This design was run with a modified .lib file in place of the original IHP SG13G2 PDK's. Gate delays, capacitances and power were changed (see the excerpt below), so these are not the results of the original IHP SG13G2. The PDK's .lef, .gds and wire RC files are unchanged.

<file path="src/rtl/spi_result_tx.sv">
// SPI target-side transmitter: returns the CPU output register to the SPI host.
// A one-entry hold buffer is filled through a ready/valid port. The word is shifted
// out MSB first in SPI mode 0, with sclk and cs_n synchronised into the clk domain.
module spi_result_tx #(
  parameter int DATA_WIDTH  = 8,
  parameter int SYNC_STAGES = 2
) (
  input  logic                  clk,
  input  logic                  reset,
  input  logic [DATA_WIDTH-1:0] data_in,
  input  logic                  data_valid,
  output logic                  data_ready,
  input  logic                  sclk,
  input  logic                  cs_n,
  output logic                  miso,
  output logic                  busy,
  output logic                  done,
  output logic                  aborted,
  output logic                  underrun
);

  localparam int CW = $clog2(DATA_WIDTH + 1);
  localparam logic [CW-1:0] CNT_FULL = CW'(DATA_WIDTH);
  localparam logic [CW-1:0] CNT_ONE  = CW'(1);

  typedef enum logic [1:0] {
    IDLE    = 2'd0,
    SHIFT   = 2'd1,
    WAIT_CS = 2'd2
  } state_t;

  // synchroniser chains plus one edge-detect flop per pin
  logic [SYNC_STAGES-1:0] sclk_sync_r;
  logic [SYNC_STAGES-1:0] cs_sync_r;
  logic                   sclk_d_r;
  logic                   cs_d_r;
  logic                   sclk_rise_s;
  logic                   sclk_fall_s;
  logic                   cs_fall_s;
  logic                   cs_rise_s;

  state_t                 state_r;
  state_t                 state_nxt_s;
  logic [DATA_WIDTH-1:0]  hold_r;
  logic [DATA_WIDTH-1:0]  hold_nxt_s;
  logic                   hold_full_r;
  logic                   hold_full_nxt_s;
  logic [DATA_WIDTH-1:0]  shift_r;
  logic [DATA_WIDTH-1:0]  shift_nxt_s;
  logic [CW-1:0]          bit_cnt_r;
  logic [CW-1:0]          bit_cnt_nxt_s;
  logic                   underrun_r;
  logic                   underrun_nxt_s;
  logic                   miso_r;
  logic                   miso_nxt_s;
  logic                   busy_r;
  logic                   busy_nxt_s;
  logic                   done_r;
  logic                   done_nxt_s;
  logic                   aborted_r;
  logic                   aborted_nxt_s;
  logic                   accept_s;

  // move the host pins into the clk domain and remember the previous synced level
  always_ff @(posedge clk) begin
    if (!reset) begin
      sclk_sync_r <= '0;
      cs_sync_r   <= '0;
      sclk_d_r    <= 1'b0;
      cs_d_r      <= 1'b0;
    end else begin
      sclk_sync_r <= {sclk_sync_r[SYNC_STAGES-2:0], sclk};
      cs_sync_r   <= {cs_sync_r[SYNC_STAGES-2:0], cs_n};
      sclk_d_r    <= sclk_sync_r[SYNC_STAGES-1];
      cs_d_r      <= cs_sync_r[SYNC_STAGES-1];
    end
  end

  assign sclk_rise_s =  sclk_sync_r[SYNC_STAGES-1] & ~sclk_d_r;
  assign sclk_fall_s = ~sclk_sync_r[SYNC_STAGES-1] &  sclk_d_r;
  assign cs_rise_s   =  cs_sync_r[SYNC_STAGES-1]   & ~cs_d_r;
  assign cs_fall_s   = ~cs_sync_r[SYNC_STAGES-1]   &  cs_d_r;

  assign accept_s    = data_valid & ~hold_full_r;

  // next-state logic for the load port, transfer FSM and registered outputs
  always_comb begin
    state_nxt_s     = state_r;
    hold_nxt_s      = hold_r;
    hold_full_nxt_s = hold_full_r;
    shift_nxt_s     = shift_r;
    bit_cnt_nxt_s   = bit_cnt_r;
    underrun_nxt_s  = underrun_r;
    done_nxt_s      = 1'b0;
    aborted_nxt_s   = 1'b0;

    // a word offered while the buffer is full is dropped, never overwrites
    if (accept_s) begin
      hold_nxt_s      = data_in;
      hold_full_nxt_s = 1'b1;
    end else begin
      hold_nxt_s      = hold_r;
    end

    case (state_r)
      IDLE: begin
        bit_cnt_nxt_s = '0;
        if (cs_fall_s) begin
          state_nxt_s = SHIFT;
          // accept_s is low whenever hold_full_r is set, so clearing here is safe
          if (hold_full_r) begin
            shift_nxt_s     = hold_r;
            hold_full_nxt_s = 1'b0;
          end else begin
            shift_nxt_s    = '0;
            underrun_nxt_s = 1'b1;
          end
        end else begin
          state_nxt_s = IDLE;
        end
      end
      SHIFT: begin
        if (cs_rise_s) begin
          aborted_nxt_s = 1'b1;
          bit_cnt_nxt_s = '0;
          state_nxt_s   = IDLE;
        end else if (sclk_rise_s) begin
          if (bit_cnt_r != CNT_FULL) begin
            bit_cnt_nxt_s = bit_cnt_r + CNT_ONE;
          end else begin
            bit_cnt_nxt_s = bit_cnt_r;
          end
          if (bit_cnt_r + CNT_ONE == CNT_FULL) begin
            done_nxt_s  = 1'b1;
            state_nxt_s = WAIT_CS;
          end else begin
            state_nxt_s = SHIFT;
          end
        end else if (sclk_fall_s) begin
          shift_nxt_s = {shift_r[DATA_WIDTH-2:0], 1'b0};
        end else begin
          state_nxt_s = SHIFT;
        end
      end
      WAIT_CS: begin
        if (cs_rise_s) begin
          bit_cnt_nxt_s = '0;
          state_nxt_s   = IDLE;
        end else begin
          state_nxt_s = WAIT_CS;
        end
      end
      default: begin
        bit_cnt_nxt_s = '0;
        state_nxt_s   = IDLE;
      end
    endcase

    busy_nxt_s = (state_nxt_s != IDLE);
    if (state_nxt_s == SHIFT) begin
      miso_nxt_s = shift_nxt_s[DATA_WIDTH-1];
    end else begin
      miso_nxt_s = 1'b0;
    end
  end

  // state, datapath and output registers
  always_ff @(posedge clk) begin
    if (!reset) begin
      state_r     <= IDLE;
      hold_r      <= '0;
      hold_full_r <= 1'b0;
      shift_r     <= '0;
      bit_cnt_r   <= '0;
      underrun_r  <= 1'b0;
      miso_r      <= 1'b0;
      busy_r      <= 1'b0;
      done_r      <= 1'b0;
      aborted_r   <= 1'b0;
    end else begin
      state_r     <= state_nxt_s;
      hold_r      <= hold_nxt_s;
      hold_full_r <= hold_full_nxt_s;
      shift_r     <= shift_nxt_s;
      bit_cnt_r   <= bit_cnt_nxt_s;
      underrun_r  <= underrun_nxt_s;
      miso_r      <= miso_nxt_s;
      busy_r      <= busy_nxt_s;
      done_r      <= done_nxt_s;
      aborted_r   <= aborted_nxt_s;
    end
  end

  assign data_ready = ~hold_full_r;
  assign miso       = miso_r;
  assign busy       = busy_r;
  assign done       = done_r;
  assign aborted    = aborted_r;
  assign underrun   = underrun_r;

endmodule

</file>
<file path="config.mk">
export PLATFORM = ihp-sg13g2
export DESIGN_NAME = spi_result_tx
export DESIGN_NICKNAME = d
export VERILOG_FILES = /design/src/rtl/spi_result_tx.sv
export SDC_FILE = /design/constraint.sdc
export NUM_CORES = 1
export LEC_CHECK = 0
export BUFFER_PORTS_ARGS = -buffer_cell sg13g2_buf_2
export CORE_MARGIN = 22
export CORE_UTILIZATION = 40
export DETAILED_ROUTE_END_ITERATION = 16
export LIB_FILES = /design/modified/sg13g2_stdcell_typ_1p20V_25C.lib
export SLEW_MARGIN = 20
export SYNTH_ARGS = -nofsm -noshare
export SYNTH_HDL_FRONTEND = slang
export SYNTH_SLANG_ARGS = --single-unit
</file>
<file path="constraint.sdc">
create_clock -name clk -period 1.4 [get_ports clk]
set_input_delay 0.07 -clock clk [delete_from_list [all_inputs] [get_ports clk]]
set_output_delay 0.07 -clock clk [all_outputs]
set_load 0.02 [all_outputs]
</file>
<file path="ihp-sg13g2_excerpts/config.mk">
# Some lines of ihp-sg13g2/config.mk
# A value set with ?= is a default, which the design's own settings replace.
export DONT_USE_CELLS += \
sg13g2_lgcp_1 \
sg13g2_sighold \
sg13g2_slgcp_1 \
sg13g2_dfrbp_2
export MIN_ROUTING_LAYER    ?= Metal2
export MAX_ROUTING_LAYER    ?= Metal5
</file>
<file path="ihp-sg13g2_excerpts/tech.lef">
# Some lines of ihp-sg13g2/lef/sg13g2_tech.lef
LAYER Metal1
  TYPE ROUTING ;
  DIRECTION HORIZONTAL ;
  PITCH 0.42 ;
  WIDTH 0.16 ;
END Metal1
LAYER Metal2
  TYPE ROUTING ;
  DIRECTION VERTICAL ;
  PITCH 0.48 ;
  WIDTH 0.20 ;
END Metal2
LAYER Metal3
  TYPE ROUTING ;
  DIRECTION HORIZONTAL ;
  PITCH 0.42 ;
  WIDTH 0.20 ;
END Metal3
LAYER Metal4
  TYPE ROUTING ;
  DIRECTION VERTICAL ;
  PITCH 0.48 ;
  WIDTH 0.20 ;
END Metal4
LAYER Metal5
  TYPE ROUTING ;
  DIRECTION HORIZONTAL ;
  PITCH 0.42 ;
  WIDTH 0.20 ;
END Metal5
# Some lines of ihp-sg13g2/lef/sg13g2_stdcell.lef
SITE CoreSite
  CLASS CORE ;
  SIZE 0.48 BY 3.78 ;
END CoreSite
</file>
<file path="ihp-sg13g2_excerpts/setRC.tcl">
# Some lines of ihp-sg13g2/setRC.tcl
# Resistance in kohm and capacitance in pF, per um of wire. Final timing uses extracted values instead.
set_layer_rc -layer Metal2 -resistance 2.53519E-03 -capacitance 1.69121E-04
set_layer_rc -layer Metal3 -resistance 1.54329E-03 -capacitance 1.82832E-04
set_layer_rc -layer Metal4 -resistance 6.31424E-04 -capacitance 1.66454E-04
set_layer_rc -layer Metal5 -resistance 6.84051E-04 -capacitance 8.57431E-05
set_wire_rc -signal -resistance 2.07259E-03 -capacitance 1.73072E-04
set_wire_rc -clock -resistance 2.48603E-03 -capacitance 1.44812E-04
</file>
<file path="ihp-sg13g2_excerpts/modified/cells.lib">
/* modified .lib: these are not the original PDK's values */
/* An excerpt, not the whole library; the values are the modified ones that the flow read. It holds,
   for a selection of cell families, the type with the most instances after synthesis (run 1). It
   also covers part of the worst setup path after layout (run 1). Some of that path's arcs have
   their delay table, with only the index points near the path's slews and loads. The other tables
   are samples, cut to their first index points. Other cells, attributes and tables are omitted. */
/* /design/modified/sg13g2_stdcell_typ_1p20V_25C.lib (modified) */
library (sg13g2_stdcell_typ_1p20V_25C) {
  delay_model : table_lookup;
  capacitive_load_unit (1,pf);
  leakage_power_unit : "1pW";
  time_unit : "1ns";
  voltage_unit : "1V";
  nom_voltage : 1.2;
  power_lut_template (POWER_7x7ds1) {
    variable_1 : input_transition_time;
    variable_2 : total_output_net_capacitance;
  }
  lu_table_template (TIMING_DELAY_7x7ds1) {
    variable_1 : input_net_transition;
    variable_2 : total_output_net_capacitance;
  }
  power_lut_template (passive_POWER_7x1ds1) {
    variable_1 : input_transition_time;
  }
  cell (sg13g2_a21oi_1) {
    area : 9.072;
    cell_leakage_power : 206.059;
    pin (Y) {
      direction : "output";
      function : "!((A1*A2)+B1)";
      max_capacitance : 0.3;
      timing () {
        related_pin : "A2";
        timing_sense : negative_unate;
        timing_type : combinational;
        cell_rise (TIMING_DELAY_7x7ds1) {
          index_1 ("0.174, 0.3294");
          index_2 ("0.001, 0.0234");
          values ( \
            "0.160218, 0.395962", \
            "0.195776, 0.474491" \
          );
        }
      }
      internal_power () {
        related_pin : "B1";
        rise_power (POWER_7x7ds1) {
          index_1 ("0.0186, 0.0966, 0.174");
          index_2 ("0.001, 0.0234, 0.039");
          values ( \
            "0.00189611, 0.00227442, 0.00223953", \
            "0.00184585, 0.00206401, 0.00210462", \
            "0.00197606, 0.00199928, 0.00204959" \
          );
        }
      }
    }
    pin (A1) {
      direction : "input";
      capacitance : 0.00409893;
    }
    pin (A2) {
      direction : "input";
      capacitance : 0.00414731;
    }
    pin (B1) {
      direction : "input";
      capacitance : 0.00391447;
    }
  }
  cell (sg13g2_and2_1) {
    area : 9.072;
    cell_leakage_power : 228.433;
    pin (X) {
      direction : "output";
      function : "(A*B)";
      max_capacitance : 0.3;
    }
    pin (A) {
      direction : "input";
      capacitance : 0.0033816;
    }
    pin (B) {
      direction : "input";
      capacitance : 0.00337304;
    }
  }
  cell (sg13g2_and3_2) {
    area : 12.7008;
    pin (X) {
      direction : "output";
      function : "(A*B*C)";
      max_capacitance : 0.6;
      timing () {
        related_pin : "B";
        timing_sense : positive_unate;
        timing_type : combinational;
        cell_rise (TIMING_DELAY_7x7ds1) {
          index_1 ("0.0186, 0.0966, 0.174, 0.3294");
          index_2 ("0.001, 0.0468");
          values ( \
            "0.190118, 0.329769", \
            "0.241127, 0.381402", \
            "0.281782, 0.424368", \
            "0.345405, 0.493567" \
          );
        }
      }
    }
    pin (A) {
      direction : "input";
      capacitance : 0.00339743;
    }
    pin (B) {
      direction : "input";
      capacitance : 0.00335687;
    }
    pin (C) {
      direction : "input";
      capacitance : 0.00336203;
    }
  }
  cell (sg13g2_buf_1) {
    area : 7.2576;
    cell_leakage_power : 207.396;
    pin (X) {
      direction : "output";
      function : "A";
      max_capacitance : 0.3;
      timing () {
        related_pin : "A";
        timing_sense : positive_unate;
        timing_type : combinational;
        cell_fall (TIMING_DELAY_7x7ds1) {
          index_1 ("0.0186, 0.0966, 0.174");
          index_2 ("0.001, 0.0234");
          values ( \
            "0.0890601, 0.182336", \
            "0.144463, 0.24021", \
            "0.178161, 0.276254" \
          );
        }
      }
    }
    pin (A) {
      direction : "input";
      capacitance : 0.00251236;
    }
  }
  cell (sg13g2_dfrbpq_1) {
    area : 48.9888;
    cell_leakage_power : 663.671;
    pin (Q) {
      direction : "output";
      function : "IQ";
      max_capacitance : 0.3;
    }
    pin (CLK) {
      direction : "input";
      capacitance : 0.00354519;
      internal_power () {
        rise_power (passive_POWER_7x1ds1) {
          index_1 ("0.0186, 0.0966, 0.174");
          values ( \
            "0.00817463, 0.00788877, 0.00790831" \
          );
        }
      }
    }
    pin (D) {
      direction : "input";
      capacitance : 0.00181711;
    }
    pin (RESET_B) {
      direction : "input";
      capacitance : 0.00651092;
    }
    ff (IQ,IQN) {
      clear : "RESET_B'";
      clocked_on : "CLK";
      next_state : "D";
    }
  }
  cell (sg13g2_dfrbpq_2) {
    area : 50.8032;
    pin (Q) {
      direction : "output";
      function : "IQ";
      max_capacitance : 0.6;
      timing () {
        related_pin : "CLK";
        timing_sense : non_unate;
        timing_type : rising_edge;
        cell_fall (TIMING_DELAY_7x7ds1) {
          index_1 ("0.0186, 0.0966");
          index_2 ("0.001, 0.0468");
          values ( \
            "0.233514, 0.320837", \
            "0.286122, 0.373344" \
          );
        }
      }
    }
    pin (CLK) {
      direction : "input";
      capacitance : 0.0035572;
    }
    pin (D) {
      direction : "input";
      capacitance : 0.0018218;
    }
    pin (RESET_B) {
      direction : "input";
      capacitance : 0.00656732;
    }
    ff (IQ,IQN) {
      clear : "RESET_B'";
      clocked_on : "CLK";
      next_state : "D";
    }
  }
  cell (sg13g2_inv_1) {
    area : 5.4432;
    cell_leakage_power : 90.0946;
    pin (Y) {
      direction : "output";
      function : "!(A)";
      max_capacitance : 0.3;
      timing () {
        related_pin : "A";
        timing_sense : negative_unate;
        timing_type : combinational;
        cell_rise (TIMING_DELAY_7x7ds1) {
          index_1 ("0.0186, 0.0966");
          index_2 ("0.001, 0.0234");
          values ( \
            "0.0285849, 0.118007", \
            "0.0553684, 0.177057" \
          );
        }
      }
    }
    pin (A) {
      direction : "input";
      capacitance : 0.00364166;
    }
  }
  cell (sg13g2_nand2_1) {
    area : 7.2576;
    cell_leakage_power : 90.1826;
    pin (Y) {
      direction : "output";
      function : "!(A*B)";
      max_capacitance : 0.3;
      timing () {
        related_pin : "A";
        timing_sense : negative_unate;
        timing_type : combinational;
        cell_rise (TIMING_DELAY_7x7ds1) {
          index_1 ("0.0186, 0.0966, 0.174");
          index_2 ("0.001, 0.0234");
          values ( \
            "0.0229452, 0.0877289", \
            "0.0441427, 0.130808", \
            "0.0547211, 0.164941" \
          );
        }
      }
      internal_power () {
        related_pin : "B";
        rise_power (POWER_7x7ds1) {
          index_1 ("0.0186, 0.0966");
          index_2 ("0.001, 0.0234");
          values ( \
            "0.0013427, 0.00144426", \
            "0.0012377, 0.00135056" \
          );
        }
      }
    }
    pin (A) {
      direction : "input";
      capacitance : 0.00294365;
    }
    pin (B) {
      direction : "input";
      capacitance : 0.00303768;
    }
  }
  cell (sg13g2_nor2_1) {
    area : 7.2576;
    cell_leakage_power : 124.385;
    pin (Y) {
      direction : "output";
      function : "!(A+B)";
      max_capacitance : 0.3;
    }
    pin (A) {
      direction : "input";
      capacitance : 0.00453061;
    }
    pin (B) {
      direction : "input";
      capacitance : 0.0043494;
    }
  }
  cell (sg13g2_nor2b_2) {
    area : 12.7008;
    pin (Y) {
      direction : "output";
      function : "!(A+!B_N)";
      max_capacitance : 0.6;
      timing () {
        related_pin : "A";
        timing_sense : negative_unate;
        timing_type : combinational;
        cell_rise (TIMING_DELAY_7x7ds1) {
          index_1 ("0.0186, 0.0966, 0.174");
          index_2 ("0.001, 0.0468");
          values ( \
            "0.0316436, 0.171926", \
            "0.0528445, 0.20831", \
            "0.0635543, 0.242897" \
          );
        }
      }
    }
    pin (A) {
      direction : "input";
      capacitance : 0.00845076;
    }
    pin (B_N) {
      direction : "input";
      capacitance : 0.0039939;
    }
  }
  cell (sg13g2_o21ai_1) {
    area : 9.072;
    cell_leakage_power : 245.682;
    pin (Y) {
      direction : "output";
      function : "!((A1+A2)*B1)";
      max_capacitance : 0.3;
      timing () {
        related_pin : "A1";
        timing_sense : negative_unate;
        timing_type : combinational;
        cell_rise (TIMING_DELAY_7x7ds1) {
          index_1 ("0.0186, 0.0966, 0.174");
          index_2 ("0.001, 0.0234");
          values ( \
            "0.100262, 0.33544", \
            "0.143022, 0.384048", \
            "0.170826, 0.425647" \
          );
        }
      }
    }
    pin (A1) {
      direction : "input";
      capacitance : 0.00445045;
    }
    pin (A2) {
      direction : "input";
      capacitance : 0.00440959;
    }
    pin (B1) {
      direction : "input";
      capacitance : 0.00423671;
    }
  }
  cell (sg13g2_or4_1) {
    area : 14.5152;
    cell_leakage_power : 166.306;
    pin (X) {
      direction : "output";
      function : "(A+B+C+D)";
      max_capacitance : 0.3;
      timing () {
        related_pin : "A";
        timing_sense : positive_unate;
        timing_type : combinational;
        cell_rise (TIMING_DELAY_7x7ds1) {
          index_1 ("0.0186, 0.0966, 0.174");
          index_2 ("0.001, 0.0234, 0.039");
          values ( \
            "0.116186, 0.235969, 0.311967", \
            "0.190284, 0.309803, 0.385827", \
            "0.241486, 0.36313, 0.438877" \
          );
        }
      }
    }
    pin (A) {
      direction : "input";
      capacitance : 0.00354535;
    }
    pin (B) {
      direction : "input";
      capacitance : 0.0034211;
    }
    pin (C) {
      direction : "input";
      capacitance : 0.00337621;
    }
    pin (D) {
      direction : "input";
      capacitance : 0.00326374;
    }
  }
  cell (sg13g2_tiehi) {
    area : 7.2576;
    cell_leakage_power : 62.1307;
    pin (L_HI) {
      direction : "output";
      function : "1";
    }
  }
}
</file>
(results with the modified .lib)
The excerpt's cells in the synthesized netlist (run 1)
{ "synth_cell_usage": {"columns": ["lib_cell", "n", "total_area_um2"], "rows": [
  ["dfrbpq_1", 34, 1665.6],
  ["a21oi_1", 26, 235.9],
  ["nand2_1", 13, 94.3],
  ["nor2_1", 10, 72.6],
  ["and2_1", 7, 63.5],
  ["inv_1", 7, 38.1],
  ["buf_1", 4, 29.0],
  ["o21ai_1", 3, 27.2],
  ["or4_1", 1, 14.5],
  ["tiehi", 1, 7.3],
  ["other types (16)", 54, 573.1],
  ["all cells", 160, 2821.2]
]} }

Slew, load and delay along the final worst setup path (run 1)
Loads are pin plus wire capacitance. Wire resistance can move a delay away from a plain table lookup.
{ "layout_path_start": {"kind": "register -> register", "launch_clk_at_ns": 0.4183} }
{ "layout_path_arcs": {"columns": ["lib_cell", "arc", "edges", "input_wire_delay_ns", "in_slew_ns", "load_pF", "arc_delay_ns", "t_out_ns"], "rows": [
  ["dfrbpq_2", "CLK -> Q", "rise -> fall", 0.0000, 0.0745, 0.0093, 0.2870, 0.7053],
  ["buf_1", "A -> X", "fall -> fall", 0.0001, 0.0395, 0.0127, 0.1529, 0.8584],
  ["nor2b_2", "A -> Y", "fall -> rise", 0.0001, 0.0813, 0.0188, 0.1080, 0.9665],
  ["and3_2", "B -> X", "rise -> rise", 0.0002, 0.1030, 0.0192, 0.3001, 1.2668],
  ["buf_8", "A -> X", "rise -> rise", 0.0004, 0.1022, 0.0487, 0.1930, 1.4602],
  ["a22oi_1", "B1 -> Y", "rise -> fall", 0.0010, 0.0664, 0.0056, 0.1211, 1.5823],
  ["a21oi_1", "A2 -> Y", "fall -> rise", 0.0000, 0.1861, 0.0023, 0.1773, 1.7596]
]} }
{ "layout_path_end": {"arrival_time_ns": 1.7596, "required_ns": 1.6378, "path_slack_ns": -0.1218} }

(results with the modified .lib)
==> metrics.yaml, run 1 <==
status: "finished with violations"
violations: "setup timing"
grt_pass1_vias: 1328
tap_cells: 0
cp_max_fo: 8
ys_ff_latch: 34
dp_cells: 227
track_usage_pct: 4.38
synthFlopType: "dfrbpq_1"
antenna_found_initial: 0
pre_cts_ws_ps: -129
grt_overflow_total: 0
holdWs_ps: 156
drtPass1Iterations: 4
dieArea_um2: 16400
grt_max_degree: 9
die_h_um: 128
drive_gt1_share_pct: 16.8
fin_cells: 262
startpoint_type: "flop"
drv_cap: 0
finalSetupTns_ps: -928
grt_setup_unrepaired: "yes"
cts_buffer_depth: 2
rows: 22
final_cell_area_um2: 3840
core_um2: 6950
hpwl_um: 3300
cts_buffers: 9
yosysSeqAreaShare_pct: 59.0
tightest_slew_ps: 366
area_growth_pct: 36.1
path_class: "reg2reg"
postRouteWirelength_um: 4850
finalSetupViolations: 12
io_buffers: 18
via_count: 1339
hold_viol_final: 0
cts_max_level: 3
wl_per_cell_um: 18.5
cp.required_ps: 1640
ys_warn_count: 1
cts_root_buf: "buf_4"
synthCells: 160
initial_core_util_pct: 40.6
cts.sinks: 34
finalCritPeriodShare_pct: 109
peakVddDrop_mv: 5.60
antenna_left: 0
synth_area_um2: 2820
fmax_mhz: 657
diodes: 0
dieWidth_um: 128
final_net_count: 271
syn_area_per_cell_um2: 17.6
nFillCells: 372
slew_violations: 0
setup_ws_ps: -122
clk_pin_slew_ps: 80
drc_errors: 0
clkLatencyLatePin_ps: 430
gp_congestion: 0.491
period_minus_slack_ps: 1520
drt_iter0_markers: 30
yosys.cell_types.count: 26
pin_count: 19
relSlewSlack_pct: 85.4
cts_tree: "built"
power.density_nw_per_um2: 416
grt_pass1_wl_um: 7780
skew_ps: 10.5
drv_fanout: 0
placed_area_um2: 3340
vias_per_cell: 5.11
cp.arrival_ps: 1760
leakage_nw: 254
hp-class: "in2reg"
crit_path_end_kind: "flop"
-- cells in the mapped netlist (3+ instances only) --
| cell | instances | area, µm² |
|---|---|---|
| nor4_1 | 4 | 43.5 |
| nand2b_1 | 12 | 109 |
| dfrbpq_1 | 34 | 1670 |
| a21oi_1 | 26 | 236 |
| nand2_1 | 13 | 94.3 |
| and2_1 | 7 | 63.5 |
| nand3_1 | 11 | 99.8 |
| buf_1 | 4 | 29.0 |
| nor2_1 | 10 | 72.6 |
| o21ai_1 | 3 | 27.2 |
| a22oi_1 | 6 | 65.1 |
| nor2b_1 | 6 | 54.4 |
| inv_1 | 7 | 38.1 |
-- cells by family after synthesis --
kind of cell           after synthesis  synth area share (%)
AOI/OAI and AO/OA                   37                  12.6
other                                1                 0.257
buffers and inverters               15                  4.50
and+or+nand+nor                     73                  23.6
DFF                                 34                  59.0
-- worst max-delay path, stage by stage, from the launching register on --
cell and delay [ps]:
dfrbpq_2 290, buf_1 150, nor2b_2 110, and3_2 300, buf_8 190, a22oi_1 120, a21oi_1 180
-- registers in the layout (all words and copies together) (netlist names), 2 cells and up --
signal       cells
sclk_sync_r      2
cs_sync_r        2
bit_cnt_r        4
shift_r          8
state_r          2
hold_r           8
-- power by group --
part / internal, mW / switching, mW / total, mW
registers: 0.982 / 0.0105 / 0.992
clock network: 0.211 / 0.275 / 0.487
logic: 0.0544 / 0.0630 / 0.117
total: 1.25 / 0.349 / 1.60
-- layout by cell type (no fill, tap or decap), types with 10 or more instances in the layout --
cell           Yosys  routed
a21oi_1           26      26
buf_1              4      19
buf_2              0      22
buf_4              2      10
dfrbpq_1          34      31
dlygate4sd3_1      0      17
inv_1              7      13
nand2_1           13      13
nand2b_1          12      11
nand3_1           11      11
nor2_1            10      10
tiehi              1      34
-- per-layer routing --
metal | wire length (µm) | part of all wire, % | up-vias | GRT usage, %
Metal1 | - | - | 745 | -
Metal2 | 2760 | 57 | 579 | 11.3
Metal3 | 2030 | 42 | 15 | 6.77
Metal4 | 63 | 1.3 | 0 | 0
Metal5 | 0 | 0 | - | 0
-- path summary, 6_finish.rpt --
| path | startpoint | to | slack, ps | cells after the start |
|---|---|---|---|---|
| worst max register to register | cs_sync_r[1]$_SDFF_PN0_ | shift_r[1]$_SDFFE_PN0P_ | -120 | 6 |
| worst min register to register | cs_sync_r[0]$_SDFF_PN0_ | cs_sync_r[1]$_SDFF_PN0_ | 420 | 1 |
| worst max-delay path | cs_sync_r[1]$_SDFF_PN0_ | shift_r[1]$_SDFFE_PN0P_ | -120 | 6 |
| worst min-delay path | reset | aborted$_SDFF_PN0_ | 160 | 3 |
-- area by class of cell --
| type | instances | area [µm²] | area share (%) |
|---|---|---|---|
| tie cells | 34 | 247 | 6.42 |
| flip-flops and latches | 34 | 1670 | 43.5 |
| clock inverters | 6 | 32.7 | 0.850 |
| repair buffers | 61 | 677 | 17.6 |
| clock buffers | 9 | 131 | 3.40 |
| inverters | 8 | 45.4 | 1.18 |
| multi-input cells | 110 | 1040 | 27.0 |
-- per-stage QoR --
stage / util, % / total power [mW]
5_1_grt: 55.3 / 1.66
3_5_place_dp: 48.1 / 1.10
3_3_place_gp: 48.1 / 1.10
6_report: 55.3 / 1.60
4_1_cts: 53.5 / 1.60
2_1_floorplan: - / 1.07
-- what timing repair did --
action | CTS | global route
resized for setup | 7 | 4
setup buffers | 0 | 3
hold buffers | 12 | 5
hold endpoints to repair | 12 | 1
endpoints found under the setup margin | 12 | 14
pin swaps | 6 | 5
cloned | 0 | 0
(Power assumes the default switching activity.)
==> run 2, diff against run 1 <==
CORE_UTILIZATION = 43   (was 40)
PLACE_DENSITY = 0.66   (was default)
(results with the modified .lib)
==> run 2 against run 1 <==
Against the previous run: worst hold slack got worse by 89 ps; the run still ends with setup timing unresolved; flip-flop and latch count did not move; critical path type unchanged; combinational power fell by 3%; non-clock buffer count fell by 5; die area fell by 4.6%; clock-buffer cell count did not move; sequential power barely moved; maximum frequency fell by 1.4%; cell count fell by 1.9%; total power fell by 0.56%; routed wire length rose by 1.8%.
==> metrics.yaml, run 2 (synthesis results as in run 1) <==
tap_cells: 0
drive_gt1_share_pct: 17.5
cp_slowest_stage_delay_ps: 400
hp-class: "in2reg"
drtPass1Iterations: 4
track_usage_pct: 4.71
worstPathCellList: "nand2b_2, or4_1, a221oi_1, a21oi_1"
grt_max_degree: 9
worst_path_max_delay_cell: "or4_1"
period_minus_slack_ps: 1540
cts_tree: "built"
fmax_mhz: 648
finalSetupViolations: 12
final_net_count: 266
drv_cap: 0
grt_pass1_vias: 1406
leakage_nw: 214
pin_count: 19
vias_per_cell: 5.37
core_um2: 6400
fin_util_pct: 59.1
cts_buffers: 9
postRouteWirelength_um: 4940
finalSetupTns_ps: -1270
power.density_nw_per_um2: 420
cts_post_setup_buffers_inserted: 0
cts_max_level: 3
grt_pass1_wl_um: 8030
dieArea_um2: 15600
setup_ws_ps: -144
area_growth_pct: 34.1
relSlewSlack_pct: 85.9
hpwl_um: 3670
worst_path_dominant_cell_family: "simple AND/OR/NAND/NOR gates"
peakVddDrop_mv: 2.30
cp.required_ps: 1630
drt_iter0_markers: 44
cp.arrival_ps: 1770
drv_fanout: 0
reg.largest.list: "hold_r: 8 flops, shift_r: 8 flops, bit_cnt_r: 4 flops"
die_h_um: 125
status: "finished with violations"
dieWidth_um: 125
via_count: 1379
cts.sinks: 34
slew_violations: 0
crit_path_end_kind: "flop"
path_class: "reg2reg"
hold_viol_final: 0
rows: 21
cts_root_buf: "buf_4"
tightest_slew_ps: 355
io_buffers: 18
wl_per_cell_um: 19.2
cp_max_fo: 3
gp_congestion: 0.488
clkLatencyLatePin_ps: 430
grt_setup_unrepaired: "yes"
skew_ps: 6.91
cts_buffer_depth: 2
drc_errors: 0
antenna_left: 0
final_cell_mix: "34 x tiehi, 31 x dfrbpq_1, 26 x a21oi_1"
clk_pin_slew_ps: 80
final_common_cell: "tiehi"
diodes: 0
grt_overflow_total: 0
initial_core_util_pct: 44.1
violations: "setup timing"
critPathBufInv: 0
finalCritPeriodShare_pct: 110
antenna_found_initial: 0
startpoint_type: "flop"
-- run 2: cell types whose count changed in the layout (fill, tap and decap cells not counted) --
cell	before	now
buf_1	19	16
nor2b_2	3	2
dlygate4sd3_1	17	13
buf_2	22	23
nor2b_1	3	4
buf_8	2	3
-- run 2: worst register-to-register path, stage delays in order, from the launching register on --
cell and delay [ps]:
dfrbpq_2 290, nand2b_2 140, or4_1 400, a221oi_1 370, a21oi_1 140
-- run 2: metrics by stage --
| stage | instances | setup WS [ps] | hold WS (ps) | total power [mW] | instance area (µm²) |
|---|---|---|---|---|---|
| finish | 257 | -144 | 66.4 | 1.59 | 3780 |
| global route | 257 | -275 | 43.6 | 1.66 | 3780 |
| CTS | 256 | -179 | 6.85 | 1.60 | 3750 |
| detailed placement | 229 | -153 | 344 | 1.10 | 3380 |
| global placement | 229 | -47.0 | 339 | 1.10 | 3380 |
| floorplan | 193 | -106 | 206 | 1.07 | 3060 |
-- run 2: layout make-up --
cell class | count | area [µm²]
Multi-Input combinational cell | 110 | 1030
Timing Repair Buffer | 56 | 622
Sequential cell | 34 | 1670
Tie cell | 34 | 247
Fill cell | 363 | 2620
Inverter | 8 | 45.4
Clock buffer | 9 | 131
Clock inverter | 6 | 32.7
-- run 2: metal layers --
| metal | routed length [µm] | global-route usage, % | vias up |
|---|---|---|---|
| Metal3 | 1910 | 6.87 | 34 |
| Metal2 | 2890 | 12.6 | 610 |
| Metal4 | 130 | 0.152 | 2 |
| Metal1 | - | - | 733 |
| Metal5 | 0 | 0 | - |
-- run 2: power breakdown --
group          switching [mW]  internal (mW)  total [mW]
registers              0.0104          0.982       0.992
clock network           0.271          0.211       0.482
logic                  0.0621         0.0508       0.113
total                   0.343           1.24        1.59
-- run 2: timing repair --
item                                    CTS  global route
gates resized for setup                   4             5
cloned                                    0             0
hold buffers                             12             1
pin swaps                                 6             3
endpoints found under the setup margin   13            14
endpoints found under the hold margin    12             5
-- run 2: path summary, 6_finish.rpt --
kind | endpoint | cells past startpoint | slack [ps] | startpoint
setup reg to reg | miso$_SDFF_PN0_ | 4 | -140 | state_r[1]$_SDFF_PN0_
setup / recovery | miso$_SDFF_PN0_ | 4 | -140 | state_r[1]$_SDFF_PN0_
hold reg to reg | cs_sync_r[1]$_SDFF_PN0_ | 1 | 410 | cs_sync_r[0]$_SDFF_PN0_
hold / removal | shift_r[7]$_SDFF_PN0_ | 3 | 70 | reset
==> run 3, diff against run 2 <==
BUFFER_PORTS_ARGS = default   (was -buffer_cell sg13g2_buf_2)
DONT_BUFFER_PORTS = 1   (was default)
PLACE_DENSITY = default   (was 0.66)
(results with the modified .lib)
==> run 3 against run 2 <==
Against the previous run: worst setup slack improved by 81 ps; combinational power decreased by 5%; flip-flop and latch count unchanged; die area unchanged; sequential power about the same; cell count decreased by 5.8%; the flow still finishes with violations (setup timing); clock power increased by 3%; design area decreased by 2.2%; largest cell class unchanged.
==> metrics.yaml, run 3 (synthesis results as in run 1) <==
grt_setup_unrepaired: "yes"
hp-class: "in2reg"
dieWidth_um: 125
pin_count: 19
die_h_um: 125
hold_viol_final: 0
drtPass1Iterations: 4
io_buffers: 0
cp_max_fo: 4
area_growth_pct: 31.2
final_net_count: 251
rows: 21
cts.sinks: 34
drt_iter0_markers: 106
antenna_left: 0
fin_cells: 242
drive_gt1_share_pct: 16.5
cts_tree: "built"
grt_overflow_total: 0
clk_pin_slew_ps: 80
dieArea_um2: 15600
clkLatencyLatePin_ps: 430
fmax_mhz: 684
slew_violations: 0
status: "finished with violations"
grt_pass1_wl_um: 8110
dp_cells: 208
cts_buffers: 9
skew_ps: 6.57
period_minus_slack_ps: 1460
finalCritPeriodShare_pct: 104
diodes: 0
setup_ws_ps: -62.3
finalSetupViolations: 10
via_count: 1319
drc_errors: 0
finalSetupTns_ps: -357
startpoint_type: "flop"
core_um2: 6400
vias_per_cell: 5.45
cts_buffer_depth: 2
antenna_found_initial: 0
grt_max_degree: 9
peakVddDrop_mv: 2.89
gp_congestion: 0.485
regArea_um2: 1680
final_common_cell: "tiehi"
hpwl_um: 3680
nFillCells: 350
postRouteWirelength_um: 5000
drv_cap: 0
fin_util_pct: 57.8
final_cell_area_um2: 3700
violations: "setup timing"
cts_max_level: 3
tap_cells: 0
relSlewSlack_pct: 85.0
placed_area_um2: 3190
cts_root_buf: "buf_4"
crit_path_end_kind: "flop"
drv_fanout: 0
initial_core_util_pct: 44.1
track_usage_pct: 4.87
tightest_slew_ps: 377
cp.required_ps: 1640
reg.largest.list: "hold_r: 8 flops, shift_r: 8 flops, bit_cnt_r: 4 flops"
power.total_mw: 1.60
final_cell_mix: "34 x tiehi, 28 x dfrbpq_1, 26 x a21oi_1"
leakage_nw: 223
wl_per_cell_um: 20.7
path_class: "reg2reg"
power.density_nw_per_um2: 431
cp.arrival_ps: 1710
multi_input_area_um2: 1060
grt_pass1_vias: 1326
run 3: changes by cell type in the layout (fill, tap and decap cells not counted), moves of 2 or more:
cell,before,now
dfrbpq_1,31,28
nor2b_2,2,5
buf_8,3,5
dfrbpq_2,3,6
nor2b_1,4,1
buf_2,23,8
run 3: path summary, 6_finish.rpt:
kind                                   from                        end  slack (ps)  depth (start not counted)
setup / recovery      state_r[1]$_SDFF_PN0_            miso$_SDFF_PN0_         -60                          4
hold / removal                        reset    cs_sync_r[0]$_SDFF_PN0_         400                          2
setup reg to reg      state_r[1]$_SDFF_PN0_            miso$_SDFF_PN0_         -60                          4
hold reg to reg   sclk_sync_r[0]$_SDFF_PN0_  sclk_sync_r[1]$_SDFF_PN0_         420                          1
run 3: critical path, stage by stage (launching register included):
cell      delay (ps)
dfrbpq_2         300
nand2b_2         150
or4_1            350
a221oi_1         340
a21oi_1          130
run 3: where the power goes:
| part | total (mW) | switching [mW] | internal (mW) |
|---|---|---|---|
| Combinational | 0.107 | 0.0594 | 0.0474 |
| Clock | 0.496 | 0.284 | 0.212 |
| Sequential | 0.994 | 0.0121 | 0.982 |
| Total | 1.60 | 0.356 | 1.24 |
run 3: cell type report:
class / instances / area share [%]
inverters: 8 / 1.27
clock inverters: 6 / 0.882
flip-flops and latches: 34 / 45.3
multi-input cells: 110 / 28.5
repair buffers: 41 / 13.8
tie cells: 34 / 6.67
clock buffers: 9 / 3.53
run 3: what timing repair did:
item	4_1_cts	5_1_grt
hold buffers	13	0
pin swaps	2	4
setup buffers	4	3
gates resized for setup	10	16
endpoints found under the hold margin	25	0
endpoints found under the setup margin	14	20
cloned	0	0
run 3: stage by stage:
stage,hold WS [ps],setup slack [ps]
after floorplan,206,-106
after global placement,213,-73.8
after detailed placement,215,-106
after CTS,390,-96.8
after global routing,356,-180
final,398,-62.3
run 3: metal layers:
layer	track usage [%]	vias up	wire length (µm)
Metal3	6.84	29	1970
Metal2	13.4	586	2870
Metal4	0.0909	0	157
Metal5	0	-	0
Metal1	-	704	-
